The PDK used here is IHP SG13G2 with a modified .lib file: the timing, capacitance and power values were changed, while the .lef, .gds and wire RC files are unchanged. All results below are for the modified .lib, and differ from what the original PDK gives.

## src/rtl/as_sequencer_if.sv

```systemverilog
// Sequencer <-> datapath/ROM bundle: run/ROM data/zero flag in, pc and decoded controls out.
interface as_sequencer_if #(
    parameter int unsigned pw = 8,
    parameter int unsigned n  = 8
);
    localparam int unsigned iw = 16;

    logic          run;
    logic [iw-1:0] instr;
    logic          z;
    logic [pw-1:0] pc;
    logic [1:0]    rd_addr;
    logic [1:0]    rs_addr;
    logic [n-1:0]  immediate;
    logic          reg_we;
    logic          add_a_sel;
    logic          add_b_sel;
    logic          acc_en;
    logic          acc_add;
    logic          in_en;
    logic          zflag;

    modport master (
        input  run, instr, z,
        output pc, rd_addr, rs_addr, immediate, reg_we, add_a_sel, add_b_sel,
               acc_en, acc_add, in_en, zflag
    );

    modport slave (
        output run, instr, z,
        input  pc, rd_addr, rs_addr, immediate, reg_we, add_a_sel, add_b_sel,
               acc_en, acc_add, in_en, zflag
    );
endinterface

```

## src/rtl/as_sequencer.sv

```systemverilog
// Two-cycle FETCH/EXEC program sequencer and decoder feeding the ALU stage.
// Strobes are a pure function of state and the registered ROM word.
module as_sequencer #(
    parameter int unsigned pw = 8,
    parameter int unsigned n  = 8
) (
    input  logic          clk,
    input  logic          n_reset,
    as_sequencer_if.master bus
);
    localparam logic [0:0] FETCH = 1'b0;
    localparam logic [0:0] EXEC  = 1'b1;

    localparam logic [2:0] OP_NOP    = 3'b000;
    localparam logic [2:0] OP_ADDI   = 3'b001;
    localparam logic [2:0] OP_MULADD = 3'b010;
    localparam logic [2:0] OP_IN     = 3'b011;
    localparam logic [2:0] OP_ACCLD  = 3'b100;
    localparam logic [2:0] OP_MAC    = 3'b101;
    localparam logic [2:0] OP_BRZ    = 3'b110;
    localparam logic [2:0] OP_WAITSW = 3'b111;

    logic [0:0]    state;
    logic [0:0]    state_next;
    logic [pw-1:0] pc_q;
    logic [pw-1:0] pc_next;
    logic          zflag_q;
    logic          zflag_next;
    logic [2:0]    op;
    logic          reg_we;
    logic          add_a_sel;
    logic          add_b_sel;
    logic          acc_en;
    logic          acc_add;
    logic          in_en;
    logic          unused_bits;

    assign op          = bus.instr[15:13];
    assign unused_bits = bus.instr[8];

    // State, program counter and latched zero flag
    always_ff @(posedge clk or negedge n_reset) begin
        if (!n_reset) begin
            state   <= FETCH;
            pc_q    <= '0;
            zflag_q <= 1'b0;
        end else begin
            state   <= state_next;
            pc_q    <= pc_next;
            zflag_q <= zflag_next;
        end
    end

    // Next-state, pc/zflag update and decode strobes
    always_comb begin
        state_next = state;
        pc_next    = pc_q;
        zflag_next = zflag_q;
        reg_we     = 1'b0;
        add_a_sel  = 1'b0;
        add_b_sel  = 1'b0;
        acc_en     = 1'b0;
        acc_add    = 1'b0;
        in_en      = 1'b0;

        if (state == EXEC) begin
            state_next = FETCH;
            pc_next    = pc_q + pw'(1);
            case (op)
                OP_NOP: ;
                OP_ADDI: begin
                    reg_we     = 1'b1;
                    add_b_sel  = 1'b1;
                    zflag_next = bus.z;
                end
                OP_MULADD: begin
                    reg_we     = 1'b1;
                    zflag_next = bus.z;
                end
                OP_IN: begin
                    reg_we = 1'b1;
                    in_en  = 1'b1;
                end
                OP_ACCLD: begin
                    acc_en     = 1'b1;
                    zflag_next = bus.z;
                end
                OP_MAC: begin
                    acc_en     = 1'b1;
                    acc_add    = 1'b1;
                    zflag_next = bus.z;
                end
                OP_BRZ: begin
                    if (zflag_q) pc_next = pw'(bus.instr[7:0]);
                end
                OP_WAITSW: begin
                    add_a_sel = 1'b1;
                    add_b_sel = 1'b1;
                    // z high means switch bit 8 still low: stall in EXEC
                    if (bus.z) begin
                        state_next = EXEC;
                        pc_next    = pc_q;
                    end
                end
                default: ;
            endcase
        end else if (bus.run) begin
            state_next = EXEC;
        end
    end

    assign bus.pc        = pc_q;
    assign bus.zflag     = zflag_q;
    assign bus.rd_addr   = bus.instr[12:11];
    assign bus.rs_addr   = bus.instr[10:9];
    assign bus.immediate = n'(bus.instr[7:0]);
    assign bus.reg_we    = reg_we;
    assign bus.add_a_sel = add_a_sel;
    assign bus.add_b_sel = add_b_sel;
    assign bus.acc_en    = acc_en;
    assign bus.acc_add   = acc_add;
    assign bus.in_en     = in_en;
endmodule

```

## src/flat_wrapper.sv

```systemverilog
// flat-port wrapper written by rule: the top's interface ports become plain ports
module as_sequencer_flat 
#(
    parameter int unsigned pw = 8,
    parameter int unsigned n  = 8
)
  (clk, n_reset, bus_run, bus_instr, bus_z, bus_pc, bus_rd_addr, bus_rs_addr, bus_immediate, bus_reg_we, bus_add_a_sel, bus_add_b_sel, bus_acc_en, bus_acc_add, bus_in_en, bus_zflag);
  as_sequencer_if #(.pw(pw), .n(n)) bus_i ();
  input  logic clk;
  input  logic n_reset;
  input wire logic [$bits(bus_i.run)-1:0] bus_run;
  input wire logic [$bits(bus_i.instr)-1:0] bus_instr;
  input wire logic [$bits(bus_i.z)-1:0] bus_z;
  output wire logic [$bits(bus_i.pc)-1:0] bus_pc;
  output wire logic [$bits(bus_i.rd_addr)-1:0] bus_rd_addr;
  output wire logic [$bits(bus_i.rs_addr)-1:0] bus_rs_addr;
  output wire logic [$bits(bus_i.immediate)-1:0] bus_immediate;
  output wire logic [$bits(bus_i.reg_we)-1:0] bus_reg_we;
  output wire logic [$bits(bus_i.add_a_sel)-1:0] bus_add_a_sel;
  output wire logic [$bits(bus_i.add_b_sel)-1:0] bus_add_b_sel;
  output wire logic [$bits(bus_i.acc_en)-1:0] bus_acc_en;
  output wire logic [$bits(bus_i.acc_add)-1:0] bus_acc_add;
  output wire logic [$bits(bus_i.in_en)-1:0] bus_in_en;
  output wire logic [$bits(bus_i.zflag)-1:0] bus_zflag;
  assign bus_i.run = bus_run;
  assign bus_i.instr = bus_instr;
  assign bus_i.z = bus_z;
  assign bus_pc = bus_i.pc;
  assign bus_rd_addr = bus_i.rd_addr;
  assign bus_rs_addr = bus_i.rs_addr;
  assign bus_immediate = bus_i.immediate;
  assign bus_reg_we = bus_i.reg_we;
  assign bus_add_a_sel = bus_i.add_a_sel;
  assign bus_add_b_sel = bus_i.add_b_sel;
  assign bus_acc_en = bus_i.acc_en;
  assign bus_acc_add = bus_i.acc_add;
  assign bus_in_en = bus_i.in_en;
  assign bus_zflag = bus_i.zflag;
  as_sequencer #(.pw(pw), .n(n)) u_core (.clk(clk), .n_reset(n_reset), .bus(bus_i));
endmodule
```

## config.mk

```make
export PLATFORM = ihp-sg13g2
export DESIGN_NAME = as_sequencer_flat
export DESIGN_NICKNAME = d
export VERILOG_FILES = /design/src/rtl/as_sequencer_if.sv /design/src/rtl/as_sequencer.sv /design/src/flat_wrapper.sv
export SDC_FILE = /design/constraint.sdc
export NUM_CORES = 1
export LEC_CHECK = 0
export BUFFER_PORTS_ARGS = -buffer_cell sg13g2_buf_2
export CAP_MARGIN = 0
export CORE_AREA = 20 20 83 86
export DETAILED_ROUTE_END_ITERATION = 16
export DIE_AREA = 0 0 103 106
export HOLD_SLACK_MARGIN = 0.08
export LIB_FILES = /design/modified/sg13g2_stdcell_typ_1p20V_25C.lib
export PLACE_DENSITY = 0.64
export SKIP_CTS_REPAIR_TIMING = 1
export SLEW_MARGIN = 20
export SYNTH_ARGS = -nofsm -noshare
export SYNTH_HDL_FRONTEND = slang
export SYNTH_SLANG_ARGS = --single-unit
```

## constraint.sdc

```tcl
create_clock -name clk -period 1.1 [get_ports clk]
set_clock_uncertainty 0.1 [all_clocks]
set_input_delay 0.165 -clock clk [delete_from_list [all_inputs] [get_ports clk]]
set_output_delay 0.165 -clock clk [all_outputs]
set_load 0.005 [all_outputs]
```

## ihp-sg13g2_excerpts/config.mk

```make
# From ihp-sg13g2/config.mk (excerpt)
# A value set with ?= is a default, which the design's own settings replace.
export DONT_USE_CELLS += \
sg13g2_lgcp_1 \
sg13g2_sighold \
sg13g2_slgcp_1 \
sg13g2_dfrbp_2
export CORE_MARGIN ?= 17.5
export PLACE_DENSITY ?= 0.65
export MIN_ROUTING_LAYER    ?= Metal2
export MAX_ROUTING_LAYER    ?= Metal5
```

## ihp-sg13g2_excerpts/tech.lef

```lef
# From ihp-sg13g2/lef/sg13g2_tech.lef (excerpt)
LAYER Metal2
  TYPE ROUTING ;
  DIRECTION VERTICAL ;
  PITCH 0.48 ;
  WIDTH 0.20 ;
END Metal2
LAYER Metal3
  TYPE ROUTING ;
  DIRECTION HORIZONTAL ;
  PITCH 0.42 ;
  WIDTH 0.20 ;
END Metal3
LAYER Metal4
  TYPE ROUTING ;
  DIRECTION VERTICAL ;
  PITCH 0.48 ;
  WIDTH 0.20 ;
END Metal4
LAYER Metal5
  TYPE ROUTING ;
  DIRECTION HORIZONTAL ;
  PITCH 0.42 ;
  WIDTH 0.20 ;
END Metal5
# From ihp-sg13g2/lef/sg13g2_stdcell.lef (excerpt)
SITE CoreSite
  CLASS CORE ;
  SIZE 0.48 BY 3.78 ;
END CoreSite
```

## ihp-sg13g2_excerpts/setRC.tcl

```tcl
# From ihp-sg13g2/setRC.tcl (excerpt)
# kohm/um and pF/um, for estimates until the routed wires are extracted.
set_layer_rc -layer Metal2 -resistance 2.53519E-03 -capacitance 1.69121E-04
set_layer_rc -layer Metal3 -resistance 1.54329E-03 -capacitance 1.82832E-04
set_layer_rc -layer Metal4 -resistance 6.31424E-04 -capacitance 1.66454E-04
set_layer_rc -layer Metal5 -resistance 6.84051E-04 -capacitance 8.57431E-05
set_wire_rc -signal -resistance 2.07259E-03 -capacitance 1.73072E-04
set_wire_rc -clock -resistance 2.48603E-03 -capacitance 1.44812E-04
```

## ihp-sg13g2_excerpts/modified/cells.lib

```liberty
/* Modified .lib (not the original IHP SG13G2 values) */
/* An excerpt, not the whole library; the values are the modified ones that the flow read. Cells:
   for some kinds of gate, the type with the most instances after synthesis of run 1. Some cells of
   the worst setup path after synthesis of run 1 are included. Some of that path's arcs have their
   delay table, with only the index points near the path's slews and loads. Of an arc's conditions,
   only those that set its delay on the path are kept. The other tables are samples, cut to their
   first index points. Everything else is left out. */
/* /design/modified/sg13g2_stdcell_typ_1p20V_25C.lib (modified) */
library (sg13g2_stdcell_typ_1p20V_25C) {
  delay_model : table_lookup;
  capacitive_load_unit (1,pf);
  leakage_power_unit : "1pW";
  time_unit : "1ns";
  voltage_unit : "1V";
  input_threshold_pct_fall : 50;
  input_threshold_pct_rise : 50;
  nom_voltage : 1.2;
  output_threshold_pct_fall : 50;
  output_threshold_pct_rise : 50;
  slew_lower_threshold_pct_fall : 20;
  slew_lower_threshold_pct_rise : 20;
  slew_upper_threshold_pct_fall : 80;
  slew_upper_threshold_pct_rise : 80;
  power_lut_template (POWER_7x7ds1) {
    variable_1 : input_transition_time;
    variable_2 : total_output_net_capacitance;
  }
  lu_table_template (TIMING_DELAY_7x7ds1) {
    variable_1 : input_net_transition;
    variable_2 : total_output_net_capacitance;
  }
  power_lut_template (passive_POWER_7x1ds1) {
    variable_1 : input_transition_time;
  }
  cell (sg13g2_a221oi_1) {
    area : 14.5152;
    pin (Y) {
      direction : "output";
      function : "!((A1*A2)+(B1*B2)+C1)";
      timing () {
        related_pin : "C1";
        timing_sense : negative_unate;
        timing_type : combinational;
        when : "(!A1 * !A2 * B1 * !B2)";
        cell_fall (TIMING_DELAY_7x7ds1) {
          index_1 ("0.0186, 0.0966, 0.174");
          index_2 ("0.001, 0.0234");
          values ( \
            "0.0178679, 0.054428", \
            "0.0356748, 0.0875018", \
            "0.0452931, 0.112426" \
          );
        }
      }
    }
    pin (A1) {
      direction : "input";
      capacitance : 0.00255123;
    }
    pin (A2) {
      direction : "input";
      capacitance : 0.00258212;
    }
    pin (B1) {
      direction : "input";
      capacitance : 0.0025151;
    }
    pin (B2) {
      direction : "input";
      capacitance : 0.00259771;
    }
    pin (C1) {
      direction : "input";
      capacitance : 0.00245607;
    }
  }
  cell (sg13g2_a22oi_1) {
    area : 10.8486;
    cell_leakage_power : 123.59;
    pin (Y) {
      direction : "output";
      function : "!((A1*A2)+(B1*B2))";
    }
    pin (A1) {
      direction : "input";
      capacitance : 0.0026691;
    }
    pin (A2) {
      direction : "input";
      capacitance : 0.00266229;
    }
    pin (B1) {
      direction : "input";
      capacitance : 0.00261257;
    }
    pin (B2) {
      direction : "input";
      capacitance : 0.00259324;
    }
  }
  cell (sg13g2_and2_1) {
    area : 9.072;
    cell_leakage_power : 111.464;
    pin (X) {
      direction : "output";
      function : "(A*B)";
    }
    pin (A) {
      direction : "input";
      capacitance : 0.00231373;
    }
    pin (B) {
      direction : "input";
      capacitance : 0.00230787;
    }
  }
  cell (sg13g2_and4_1) {
    area : 14.5152;
    pin (X) {
      direction : "output";
      function : "(A*B*C*D)";
      timing () {
        related_pin : "B";
        timing_sense : positive_unate;
        timing_type : combinational;
        cell_rise (TIMING_DELAY_7x7ds1) {
          index_1 ("0.0186, 0.0966");
          index_2 ("0.001, 0.0234, 0.039");
          values ( \
            "0.118652, 0.196041, 0.23786", \
            "0.146053, 0.223707, 0.265964" \
          );
        }
      }
      timing () {
        related_pin : "D";
        timing_sense : positive_unate;
        timing_type : combinational;
        cell_rise (TIMING_DELAY_7x7ds1) {
          index_1 ("0.0186, 0.0966, 0.174");
          index_2 ("0.001, 0.0234, 0.039");
          values ( \
            "0.129892, 0.206939, 0.249279", \
            "0.155886, 0.233289, 0.275511", \
            "0.174977, 0.253352, 0.295564" \
          );
        }
      }
    }
    pin (A) {
      direction : "input";
      capacitance : 0.00215649;
    }
    pin (B) {
      direction : "input";
      capacitance : 0.00227117;
    }
    pin (C) {
      direction : "input";
      capacitance : 0.00226698;
    }
    pin (D) {
      direction : "input";
      capacitance : 0.00227423;
    }
  }
  cell (sg13g2_buf_1) {
    area : 7.2576;
    cell_leakage_power : 69.4997;
    pin (X) {
      direction : "output";
      function : "A";
      internal_power () {
        related_pin : "A";
        rise_power (POWER_7x7ds1) {
          index_1 ("0.0186, 0.0966");
          index_2 ("0.001, 0.0234");
          values ( \
            "0.00457154, 0.00489954", \
            "0.00435444, 0.00462329" \
          );
        }
      }
    }
    pin (A) {
      direction : "input";
      capacitance : 0.00237656;
    }
  }
  cell (sg13g2_buf_2) {
    area : 9.072;
    pin (X) {
      direction : "output";
      function : "A";
      timing () {
        related_pin : "A";
        timing_sense : positive_unate;
        timing_type : combinational;
        cell_rise (TIMING_DELAY_7x7ds1) {
          index_1 ("0.0186, 0.0966");
          index_2 ("0.001, 0.0468, 0.078");
          values ( \
            "0.0493401, 0.111058, 0.149571", \
            "0.0822874, 0.144956, 0.183427" \
          );
        }
      }
    }
    pin (A) {
      direction : "input";
      capacitance : 0.00275022;
    }
  }
  cell (sg13g2_dfrbpq_1) {
    area : 48.9888;
    cell_leakage_power : 362.466;
    pin (Q) {
      direction : "output";
      function : "IQ";
      timing () {
        related_pin : "CLK";
        timing_sense : non_unate;
        timing_type : rising_edge;
        cell_rise (TIMING_DELAY_7x7ds1) {
          index_1 ("0.0186, 0.0966, 0.174");
          index_2 ("0.001, 0.0234, 0.039");
          values ( \
            "0.14537, 0.206047, 0.246331", \
            "0.180311, 0.241523, 0.281915", \
            "0.204183, 0.265283, 0.305664" \
          );
        }
      }
    }
    pin (CLK) {
      direction : "input";
      capacitance : 0.00224344;
      internal_power () {
        rise_power (passive_POWER_7x1ds1) {
          index_1 ("0.0186, 0.0966");
          values ( \
            "0.00718042, 0.00692933" \
          );
        }
      }
    }
    pin (D) {
      direction : "input";
      capacitance : 0.00114989;
    }
    pin (RESET_B) {
      direction : "input";
      capacitance : 0.00412019;
    }
    ff (IQ,IQN) {
      clear : "RESET_B'";
      clocked_on : "CLK";
      next_state : "D";
    }
  }
  cell (sg13g2_inv_1) {
    area : 5.4432;
    cell_leakage_power : 35.9118;
    pin (Y) {
      direction : "output";
      function : "!(A)";
      timing () {
        related_pin : "A";
        timing_sense : negative_unate;
        timing_type : combinational;
        cell_rise (TIMING_DELAY_7x7ds1) {
          index_1 ("0.0186, 0.0966");
          index_2 ("0.001, 0.0234, 0.039");
          values ( \
            "0.0185082, 0.0764072, 0.115323", \
            "0.0358501, 0.114641, 0.155108" \
          );
        }
      }
    }
    pin (A) {
      direction : "input";
      capacitance : 0.00326889;
    }
  }
  cell (sg13g2_mux2_1) {
    area : 18.144;
    cell_leakage_power : 177.364;
    pin (X) {
      direction : "output";
      function : "(!S*A0)+(S*A1)";
      timing () {
        related_pin : "A0";
        timing_sense : positive_unate;
        timing_type : combinational;
        cell_rise (TIMING_DELAY_7x7ds1) {
          index_1 ("0.0186, 0.0966, 0.174");
          index_2 ("0.001, 0.0234, 0.039");
          values ( \
            "0.0482127, 0.0913093, 0.118398", \
            "0.0698852, 0.113185, 0.140333", \
            "0.0846331, 0.128478, 0.155713" \
          );
        }
      }
    }
    pin (A0) {
      direction : "input";
      capacitance : 0.00336447;
    }
    pin (A1) {
      direction : "input";
      capacitance : 0.00349038;
    }
    pin (S) {
      direction : "input";
      capacitance : 0.00611088;
    }
  }
  cell (sg13g2_nand2_1) {
    area : 7.2576;
    cell_leakage_power : 35.7481;
    pin (Y) {
      direction : "output";
      function : "!(A*B)";
      timing () {
        related_pin : "A";
        timing_sense : negative_unate;
        timing_type : combinational;
        cell_rise (TIMING_DELAY_7x7ds1) {
          index_1 ("0.0186, 0.0966");
          index_2 ("0.001, 0.0234");
          values ( \
            "0.0181744, 0.0694882", \
            "0.0349645, 0.10361" \
          );
        }
      }
    }
    pin (A) {
      direction : "input";
      capacitance : 0.00294365;
    }
    pin (B) {
      direction : "input";
      capacitance : 0.00303768;
    }
  }
  cell (sg13g2_nor3_1) {
    area : 9.072;
    cell_leakage_power : 78.9198;
    pin (Y) {
      direction : "output";
      function : "!(A+B+C)";
      timing () {
        related_pin : "A";
        timing_sense : negative_unate;
        timing_type : combinational;
        cell_rise (TIMING_DELAY_7x7ds1) {
          index_1 ("0.0186, 0.0966");
          index_2 ("0.001, 0.0234");
          values ( \
            "0.0660193, 0.237018", \
            "0.0880124, 0.260566" \
          );
        }
      }
    }
    pin (A) {
      direction : "input";
      capacitance : 0.00343252;
    }
    pin (B) {
      direction : "input";
      capacitance : 0.00344538;
    }
    pin (C) {
      direction : "input";
      capacitance : 0.00330459;
    }
  }
  cell (sg13g2_o21ai_1) {
    area : 9.072;
    cell_leakage_power : 69.652;
    pin (Y) {
      direction : "output";
      function : "!((A1+A2)*B1)";
      timing () {
        related_pin : "A1";
        timing_sense : negative_unate;
        timing_type : combinational;
        cell_rise (TIMING_DELAY_7x7ds1) {
          index_1 ("0.0186, 0.0966, 0.174");
          index_2 ("0.001, 0.0234, 0.039");
          values ( \
            "0.0474575, 0.158775, 0.234999", \
            "0.0676973, 0.181783, 0.258207", \
            "0.0808576, 0.201473, 0.278177" \
          );
        }
      }
      internal_power () {
        related_pin : "B1";
        rise_power (POWER_7x7ds1) {
          index_1 ("0.0186, 0.0966");
          index_2 ("0.001, 0.0234, 0.039");
          values ( \
            "0.00189875, 0.00247455, 0.002466", \
            "0.0017268, 0.00220992, 0.00225361" \
          );
        }
      }
    }
    pin (A1) {
      direction : "input";
      capacitance : 0.0030344;
    }
    pin (A2) {
      direction : "input";
      capacitance : 0.00300654;
    }
    pin (B1) {
      direction : "input";
      capacitance : 0.00288867;
    }
  }
  cell (sg13g2_xnor2_1) {
    area : 14.5152;
    cell_leakage_power : 89.5928;
    pin (Y) {
      direction : "output";
      function : "!(A^B)";
      timing () {
        related_pin : "A";
        timing_sense : non_unate;
        timing_type : combinational;
        cell_rise (TIMING_DELAY_7x7ds1) {
          index_1 ("0.0186, 0.0966, 0.174");
          index_2 ("0.001, 0.0234");
          values ( \
            "0.0326377, 0.111849", \
            "0.0491627, 0.13115", \
            "0.0594283, 0.14782" \
          );
        }
      }
    }
    pin (A) {
      direction : "input";
      capacitance : 0.00545314;
    }
    pin (B) {
      direction : "input";
      capacitance : 0.00493566;
    }
  }
}
```

Results with the modified .lib:
# ---- Use of the excerpt's cells after synthesis of run 1
# cell count total_area_um2
set synth_cell_usage {}
lappend synth_cell_usage {inv_1 13 70.8}
lappend synth_cell_usage {buf_1 12 87.1}
lappend synth_cell_usage {dfrbpq_1 10 489.9}
lappend synth_cell_usage {o21ai_1 8 72.6}
lappend synth_cell_usage {nor3_1 7 63.5}
lappend synth_cell_usage {a22oi_1 6 65.1}
lappend synth_cell_usage {nand2_1 5 36.3}
lappend synth_cell_usage {and2_1 4 36.3}
lappend synth_cell_usage {mux2_1 3 54.4}
lappend synth_cell_usage {and4_1 3 43.5}
lappend synth_cell_usage {a221oi_1 2 29.0}
lappend synth_cell_usage {buf_2 2 18.1}
lappend synth_cell_usage {xnor2_1 1 14.5}
lappend synth_cell_usage {{other types (12)} 22 243.1}
lappend synth_cell_usage {{all cells} 98 1324.3}

# ---- Slew, load and delay along the worst setup path after synthesis of run 1
# OpenSTA, ideal clock, no wires.
dict set report synth_launch {
  path_type {reg2reg}
  launch_clock_arrival_ns 0.0000
}
# cell arc edge_in_out input_slew_ns fanout load_pF cell_delay_ns t_out_ns
set synth_path_arcs {}
lappend synth_path_arcs {dfrbpq_1 {CLK to Q} {rise to rise} 0.0000 7 0.0215 0.1925 0.1925}
lappend synth_path_arcs {and4_1 {B to X} {rise to rise} 0.0892 1 0.0028 0.1497 0.3422}
lappend synth_path_arcs {buf_2 {A to X} {rise to rise} 0.0360 6 0.0164 0.0775 0.4197}
lappend synth_path_arcs {and4_1 {D to X} {rise to rise} 0.0400 3 0.0090 0.1647 0.5844}
lappend synth_path_arcs {and4_1 {D to X} {rise to rise} 0.0579 1 0.0025 0.1482 0.7326}
lappend synth_path_arcs {a221oi_1 {C1 to Y} {rise to fall} 0.0347 1 0.0012 0.0218 0.7544}
dict set report synth_capture {
  arrival_time_ns 0.7544
  required_time_ns 0.8835
  slack_ns 0.1291
}

Results with the modified .lib:
==> reports/results.txt, run 1 <==
# rows: 16
Synth top area share: 37.0%
Min Clock Period, post-route: 0.974 ns
I/O pins: 47
RSZ-0062 raised after global routing: no
Max-fanout violation count: 0
DRT iter0 DRCs: 55
CP max FO: 8
Metal4 Wirelength: 71 um
Die X-Extent: 103 um
Setup TNS: 0 ns
Setup slack, reg-to-reg: 0.13 ns
Sequential element share of the synthesized area: 37.0%
Tcrit/Tclk final: 88.5%
Final-layout fill cell count: 256
#FFs+latches synth: 10
Clock buffer depth: 2
Crit path kind: reg2reg
Synth Flop Type: dfrbpq_1
Critical Path End Type: flop
First-pass GRT wire length: 5.09 mm
DR vias: 749
TritonRoute pass-1 iters: 4
Reg2Reg Launch Point: u_core.bus.zflag$_DFFE_PN0P_
CP max stage cell: and2_1
Count leader, synth: inv_1
Count of final hold-check violations: 0
GRT Resource Usage Total: 4.34%
CP top delay family: simple AND/OR/NAND/NOR gates
Post-DR wirelength/cell: 25.2 um
Worst-margin pin slew: 0.170 ns
Synth warn: 1
Placer Congestion: 0.568
Hold Crit Class: in2reg
Startpoint Class: flop
Core area: 0.00377 mm^2
Min-delay src: bus_instr[0]
PortBufs: 37
Hold worst-path end: u_core.bus.pc[0]$_DFFE_PN0P_
Worst path max stage delay: 0.21 ns
Syn_area_per_cell: 13.5 um^2
Synthesized instance count: 98
Layout Nets: 151
Synth Net Count: 118
Largest net degree at the start of global routing: 9
CTS root buffer: buf_2
Crit path cell chain: nor2b_1 -> and2_1 -> o21ai_1 -> a221oi_1
Worst Path Arrival: 0.89 ns
Max VDD drop: 9.76 mV
Top post-synthesis cells by area: dfrbpq_1 (37%), buf_1 (6.6%), o21ai_1 (5.5%)
Final Max Slew Viols: 0
PwrDens: 743 mW/mm^2
Sequential cell area: 490 um^2
Residual DRC: 0
Metal3 wire length: 1.53 mm
Antenna cells: 0
Buffers & Inverters on Critical Path: 0
H-tree depth: 1
DIE AREA: 0.0109 mm^2
Static leakage: 0.105 uW
CTS sink cnt: 10
Clock slew at reported path FFs: 0.05 ns
Vias in the first global route: 771
Achievable Freq: 1030 MHz
Starting Density: 35.1%
FF-to-FF path depth: 4
Vias per inst: 5.81
CP required: 1.02 ns
Total Power: 1190 uW
GRT Residual Overflow: 0
DP Wirelength: 2.74 mm
Outcome: finished, final reports clean
Antenna-violating nets left: 0
Top cells by count, synth: inv_1 (13), buf_1 (12), dfrbpq_1 (10)
Share of layout cells above drive strength 1: 32.6%
Rel. slew slack: 93.2%
Num CTS Buffers: 3
Cell Count, Final, Fillers Out: 129
Worst r2r dst: u_core.bus.pc[7]$_DFFE_PN0P_
CTS tree: done
Hold depth: 3
Skew-Pair Late Insertion Delay: 0.14 ns
Initial antenna violation count: 0
Post-synth design cell area: 0.00132 mm^2
Max Cap Viol: 0
Multi-input logic area: 606 um^2
Uppermost layer routed: Metal4
Layout area overhead: 21.2%
Post-synth cell types: 25
Metal2 WL: 1.65 mm
Post-synth top area cell: dfrbpq_1
Tap cells: 0
# setup viols final: 0
Die H: 106 um
Placed Cells: 124
Detailed Route WL: 3.26 mm
## cells by family (layout without fill, tap and decap cells)
| group | count (synthesis) | in the layout | share of synthesized area, % |
|---|---|---|---|
| AO/OA/AOI/OAI | 20 | 20 | 15.6 |
| flip-flops | 10 | 10 | 37.0 |
| XOR/XNOR | 1 | 1 | 1.10 |
| multiplexers | 4 | 4 | 5.62 |
| buffers and inverters | 30 | 61 | 17.3 |
| AND/OR/NAND/NOR | 33 | 33 | 23.4 |
## cell type report
| type | count | share of cell area [%] |
|---|---|---|
| flip-flops and latches | 10 | 30.5 |
| multi-input cells | 58 | 37.7 |
| repair buffers | 45 | 25.6 |
| clock buffers | 3 | 1.69 |
| inverters | 13 | 4.41 |
## per-layer routing
metal   track usage (%)  vias to the layer above
Metal5                0                        -
Metal4                0                        0
Metal3             6.95                       11
Metal2             11.0                      343
Metal1                -                      395
## power by group
part | internal (uW) | switching (uW)
Clock | 43.3 | 67.3
Sequential | 470 | 97.4
Combinational | 242 | 272
## worst reg2reg max path: stages, from the launching register on
cell and delay (ns):
dfrbpq_1 0.19, nor2b_1 0.18, and2_1 0.21, o21ai_1 0.07, a221oi_1 0.10
## state kept, by name, indices dropped and copies added (netlist names)
name              count
u_core.state          1
u_core.bus.zflag      1
u_core.bus.pc         8
## stage by stage
stage               hold WS, ns  util (%)  setup WS, ns  instance area, um^2
finish                   0.0973      42.5         0.126                 1610
global route             0.0920      42.5        0.0572                 1610
CTS                      0.0609      41.7         0.122                 1570
detailed placement        0.164      41.0         0.115                 1550
global placement          0.159      41.0         0.132                 1550
floorplan                 0.147         -         0.129                 1320
## worst max-delay path by stage
| stage | start | end | depth (start not counted) |
|---|---|---|---|
| floorplan | u_core.bus.pc[0]$_DFFE_PN0P_ | u_core.bus.pc[7]$_DFFE_PN0P_ | 5 |
| global placement | bus_instr[13] | u_core.bus.pc[7]$_DFFE_PN0P_ | 5 |
| detailed placement | bus_instr[13] | u_core.bus.pc[7]$_DFFE_PN0P_ | 5 |
| CTS | u_core.bus.zflag$_DFFE_PN0P_ | u_core.bus.pc[7]$_DFFE_PN0P_ | 4 |
| global route | u_core.bus.zflag$_DFFE_PN0P_ | u_core.bus.pc[7]$_DFFE_PN0P_ | 4 |
| finish | u_core.bus.zflag$_DFFE_PN0P_ | u_core.bus.pc[7]$_DFFE_PN0P_ | 4 |
## cell usage in the layout, fill, tap and decap left out, types with 3 or more instances in the layout
master and n:
dfrbpq_1 10, and2_1 4, nand2_1 5, buf_1 6
nor3_1 7, a21oi_1 3, and4_1 3, buf_2 40
a22oi_1 6, mux2_1 3, inv_1 13, nor2_1 6
o21ai_1 8
No activity file was read; power rests on OpenSTA's default activity.
==> run 2, diff against run 1 <==
--- a/config.mk
+++ b/config.mk
@@ -5,14 +5,15 @@
 export SDC_FILE = /design/constraint.sdc
 export NUM_CORES = 1
 export LEC_CHECK = 0
-export BUFFER_PORTS_ARGS = -buffer_cell sg13g2_buf_2
+export BUFFER_PORTS_ARGS = -buffer_cell sg13g2_buf_1
 export CAP_MARGIN = 0
-export CORE_AREA = 20 20 83 86
+export CORE_MARGIN = 20
+export CORE_UTILIZATION = 25
+export CTS_CLUSTER_DIAMETER = 30
 export DETAILED_ROUTE_END_ITERATION = 16
-export DIE_AREA = 0 0 103 106
 export HOLD_SLACK_MARGIN = 0.08
 export LIB_FILES = /design/modified/sg13g2_stdcell_typ_1p20V_25C.lib
-export PLACE_DENSITY = 0.64
+export PLACE_DENSITY = 0.51
 export SKIP_CTS_REPAIR_TIMING = 1
 export SLEW_MARGIN = 20
 export SYNTH_ARGS = -nofsm -noshare
Results with the modified .lib:
==> run 2 against run 1 <==
Against the previous run: via count fell by 2.3%; sequential share of layout area rose by 0.56 points; cell count rose by 2.3%; register-to-register slack improved by 0.02 ns; hold slack got worse by 0.0046 ns; global-route usage fell by 0.88 points; utilization fell by 11 points; wire length fell by 2.7%; combinational power fell by 4.9%; critical path depth did not move; clock power rose by 39%; non-clock buffer count rose by 3; highest routed layer unchanged.
==> reports/results.txt, run 2 (synthesis gave the netlist of run 1 again) <==
# rows: 18
Max FFs per register: 8
Max Cap Viol: 0
PwrDens: 767 mW/mm^2
Detailed Route WL: 3.17 mm
GRT Residual Overflow: 0
I/O pins: 47
Commonest cells after routing, fill and taps aside: buf_1 (46), inv_1 (13), dfrbpq_1 (10)
Metal2 global-route usage: 10.3%
Final Max Slew Viols: 0
Residual DRC: 0
Antenna cells: 0
Max VDD drop: 6.26 mV
H-tree depth: 1
Core area: 0.00493 mm^2
Skew-Pair Late Insertion Delay: 0.14 ns
Layout area overhead: 19.0%
Hold Crit Class: in2reg
Outcome: finished, final reports clean
Clock slew at reported path FFs: 0.03 ns
PortBufs: 37
Tcrit/Tclk final: 86.8%
Vias per inst: 5.55
Layout Nets: 154
Area post-placement: 0.00150 mm^2
Startpoint Class: flop
CTS root buffer: buf_4
Placer Congestion: 0.464
DR vias: 732
Tap cells: 0
Placed Cells: 127
CTS tree: done
CP max FO: 8
Clock buffer depth: 2
Crit path kind: reg2reg
CTS sink cnt: 10
Share of layout cells above drive strength 1: 3.79%
Rel. slew slack: 93.5%
DRT iter0 DRCs: 42
GRT busiest layer: Metal2
Metal3 Use GR: 4.37%
Setup TNS: 0 ns
Die X-Extent: 113 um
Final worst-path setup slack: 0.145 ns
Post-DR wirelength/cell: 24.0 um
Count of final hold-check violations: 0
Achievable Freq: 1050 MHz
TritonRoute pass-1 iters: 4
Worst slack, placed: 0.117 ns
Final-layout fill cell count: 351
Static leakage: 0.159 uW
DIE AREA: 0.0127 mm^2
Die H: 113 um
GRT Resource Usage Total: 3.46%
RSZ-0062 raised after global routing: no
First-pass GRT wire length: 4.72 mm
# setup viols final: 0
Starting Density: 26.9%
Max-fanout violation count: 0
Initial antenna violation count: 0
Vias in the first global route: 713
Antenna-violating nets left: 0
Critical Path End Type: flop
Post-route cell area: 0.00158 mm^2
CP required: 1.02 ns
Cell Count, Final, Fillers Out: 132
Commonest non-fill, non-tap cell in the layout: buf_1
Largest net degree at the start of global routing: 9
Num CTS Buffers: 3
Worst Path Arrival: 0.88 ns
Worst-margin pin slew: 0.163 ns
Setup slack, reg-to-reg: 0.14 ns
Metal4 usage: 0%
Min Clock Period, post-route: 0.955 ns
DP Wirelength: 2.71 mm
-- run 2: cell types whose count changed in the layout (fill, tap and decap cells not counted) --
cell | previous run | this run
buf_2 | 40 | 0
buf_1 | 6 | 46
buf_4 | 0 | 3
-- run 2: area by class of cell --
cell class | count | area [um^2] | share of cell area (%)
Timing Repair Buffer | 48 | 367 | 23.2
Clock buffer | 3 | 43.5 | 2.76
Sequential cell | 10 | 490 | 31.1
Multi-Input combinational cell | 58 | 606 | 38.4
Inverter | 13 | 70.8 | 4.49
-- run 2: layer usage --
metal / up-vias / routed length, um
Metal4: 0 / 47
Metal2: 320 / 1990
Metal5: - / 0
Metal1: 400 / -
Metal3: 12 / 1140
-- run 2: metrics by stage --
| step | hold WS [ns] | total power [uW] | util [%] |
|---|---|---|---|
| 2_1_floorplan | 0.147 | 870 | - |
| 3_3_place_gp | 0.158 | 1050 | 30.4 |
| 3_5_place_dp | 0.160 | 1070 | 30.4 |
| 4_1_cts | 0.0576 | 1230 | 31.3 |
| 5_1_grt | 0.106 | 1310 | 32.0 |
| 6_report | 0.0927 | 1210 | 32.0 |
-- run 2: path summary, 6_finish.rpt --
| path | startpoint | end | depth (start not counted) |
|---|---|---|---|
| hold reg to reg | u_core.bus.pc[3]$_DFFE_PN0P_ | u_core.bus.pc[3]$_DFFE_PN0P_ | 2 |
| min in group asynchronous | n_reset | u_core.bus.pc[3]$_DFFE_PN0P_ | 1 |
| hold / removal | bus_instr[7] | u_core.bus.pc[7]$_DFFE_PN0P_ | 3 |
| max in group asynchronous | n_reset | u_core.bus.pc[6]$_DFFE_PN0P_ | 2 |
| setup / recovery | u_core.bus.zflag$_DFFE_PN0P_ | u_core.bus.pc[7]$_DFFE_PN0P_ | 4 |
| setup reg to reg | u_core.bus.zflag$_DFFE_PN0P_ | u_core.bus.pc[7]$_DFFE_PN0P_ | 4 |
-- run 2: power by group --
group          switching (uW)  internal [uW]
sequential               93.8            471
combinational             279            211
clock                    74.2           80.0
total                     447            762
-- run 2: worst max-delay path: stages, from the launching register on --
cell and delay (ns):
dfrbpq_1 0.18, nor2b_1 0.16, and2_1 0.22, o21ai_1 0.07, a221oi_1 0.10
==> run 3, diff against run 2 <==
--- a/config.mk
+++ b/config.mk
@@ -13,7 +13,7 @@
 export DETAILED_ROUTE_END_ITERATION = 16
 export HOLD_SLACK_MARGIN = 0.08
 export LIB_FILES = /design/modified/sg13g2_stdcell_typ_1p20V_25C.lib
-export PLACE_DENSITY = 0.51
+export PLACE_DENSITY_LB_ADDON = 0.15
 export SKIP_CTS_REPAIR_TIMING = 1
 export SLEW_MARGIN = 20
 export SYNTH_ARGS = -nofsm -noshare
==> constraint.sdc (replaced) <==
create_clock -name clk -period 0.8 [get_ports clk]
set_clock_uncertainty 0.1 [all_clocks]
set_input_delay 0.12 -clock clk [delete_from_list [all_inputs] [get_ports clk]]
set_output_delay 0.12 -clock clk [all_outputs]
set_load 0.005 [all_outputs]
Results with the modified .lib:
==> run 3 against run 2 <==
Against the previous run: the run now ends with setup timing unresolved; die area is the same; non-clock buffer count rose by 24; critical path depth unchanged; setup slack got worse by 0.20 ns; critical path type unchanged; highest routed layer unchanged.
==> reports/results.txt, run 3 (synthesis gave the netlist of run 1 again) <==
Power share of the clock group: 12.2%
Commonest cells after routing, fill and taps aside: buf_1 (52), buf_2 (14), inv_1 (11)
Antenna-violating nets left: 0
Largest net degree at the start of global routing: 9
Count of final hold-check violations: 0
DIE AREA: 0.0127 mm^2
Detailed Route WL: 3.41 mm
CP required: 0.73 ns
Combinational power share: 48.9%
Max Cap Viol: 0
Failing checks: setup timing
PwrDens: 991 mW/mm^2
Min Clock Period, post-route: 0.856 ns
Achievable Freq: 1170 MHz
I/O pins: 47
DR vias: 830
Post-DR wirelength/cell: 21.7 um
Initial antenna violation count: 0
Switching power share of the total: 36.5%
DRT iter0 DRCs: 13
Critical Path End Type: flop
Tap cells: 0
Final-layout fill cell count: 337
Pint: 1200 uW
Crit path kind: reg2reg
Final Max Slew Viols: 0
Hold Crit Class: in2reg
GRT Resource Usage Total: 3.62%
Outcome: complete, but fails checks
CTS root buffer: buf_4
Commonest non-fill, non-tap cell in the layout: buf_1
Min-delay src: bus_instr[4]
Share of layout cells above drive strength 1: 24.2%
First-pass GRT wire length: 4.98 mm
Final worst-path setup slack: -0.0556 ns
CTS sink cnt: 10
Startpoint Class: flop
Core area: 0.00493 mm^2
Antenna cells: 0
Max-fanout violation count: 0
Layout Nets: 178
Psw: 690 uW
Max FFs per register: 8
# setup viols final: 10
Vias in the first global route: 789
Clock buffer depth: 2
Skew-Pair Late Insertion Delay: 0.15 ns
Total Power: 1890 uW
Clock slew at reported path FFs: 0.03 ns
Crit path from: u_core.bus.pc[3]$_DFFE_PN0P_
Vias per inst: 5.29
PortBufs: 37
Layout area overhead: 44.2%
RSZ-0062 raised after global routing: yes
Num CTS Buffers: 3
Sequential power share: 39.0%
Static leakage: 0.147 uW
Placer Congestion: 0.495
Tcrit/Tclk final: 107%
Worst slack, placed: -0.0622 ns
Die H: 113 um
TritonRoute pass-1 iters: 4
Starting Density: 26.9%
CTS tree: done
CP max FO: 3
Placed Cells: 144
Residual DRC: 0
Reg2Reg Launch Point: u_core.bus.pc[3]$_DFFE_PN0P_
Rel. slew slack: 94.5%
Utilization after layout: 38.7%
DP Wirelength: 2.78 mm
GRT Residual Overflow: 0
Die X-Extent: 113 um
Worst Path Arrival: 0.79 ns
H-tree depth: 1
Setup TNS: -0.326 ns
Worst-margin pin slew: 0.137 ns
Max VDD drop: 3.38 mV
Cell Count, Final, Fillers Out: 157
# rows: 18
==> run 3: cell count changes in the layout (fill, tap and decap cells not counted), sizes merged <==
cell	change
buf	+22
dlygate4sd3	+3
==> run 3: worst max-delay path, cell delays in order, from the launching register on <==
cell,delay (ns)
dfrbpq_1,0.17
and4_1,0.17
and4_1,0.15
and4_1,0.13
a221oi_1,0.03
==> run 3: layer usage <==
metal,up-vias,wire (um),track usage (%)
Metal5,-,0,0
Metal3,8,1480,5.66
Metal2,369,1900,9.29
Metal4,0,34,0
Metal1,453,-,-
==> run 3: worst paths after layout <==
| path | slack, ns | end | cells past startpoint |
|---|---|---|---|
| max | -0.06 | u_core.bus.pc[7]$_DFFE_PN0P_ | 4 |
| min | 0.07 | u_core.bus.pc[4]$_DFFE_PN0P_ | 4 |
| max reg2reg | -0.06 | u_core.bus.pc[7]$_DFFE_PN0P_ | 4 |
| min reg2reg | 0.17 | u_core.bus.pc[6]$_DFFE_PN0P_ | 2 |
| max in group asynchronous | 0.34 | u_core.bus.pc[7]$_DFFE_PN0P_ | 2 |
| min in group asynchronous | 0.13 | u_core.state$_DFF_PN0_ | 1 |
==> run 3: power by group through the flow <==
stage	clock network [uW]	logic (uW)	registers (uW)
after floorplan	0	431	781
after detailed placement	0	831	731
after global routing	253	1050	754
after global placement	0	821	728
final	230	925	738
after CTS	236	836	727
==> run 3: through the flow <==
| stage | instance area (um^2) | hold slack [ns] |
|---|---|---|
| floorplan | 1330 | 0.102 |
| global placement | 1640 | 0.140 |
| detailed placement | 1640 | 0.140 |
| CTS | 1690 | 0.000372 |
| global route | 1910 | 0.0825 |
| finish | 1910 | 0.0699 |
==> run 3: cell type report <==
class / instances / area (um^2) / area share [%]
clock buffers: 4 / 50.8 / 2.66
multi-input cells: 58 / 666 / 34.9
flip-flops and latches: 10 / 499 / 26.1
inverters: 13 / 78.0 / 4.08
repair buffers: 72 / 617 / 32.3
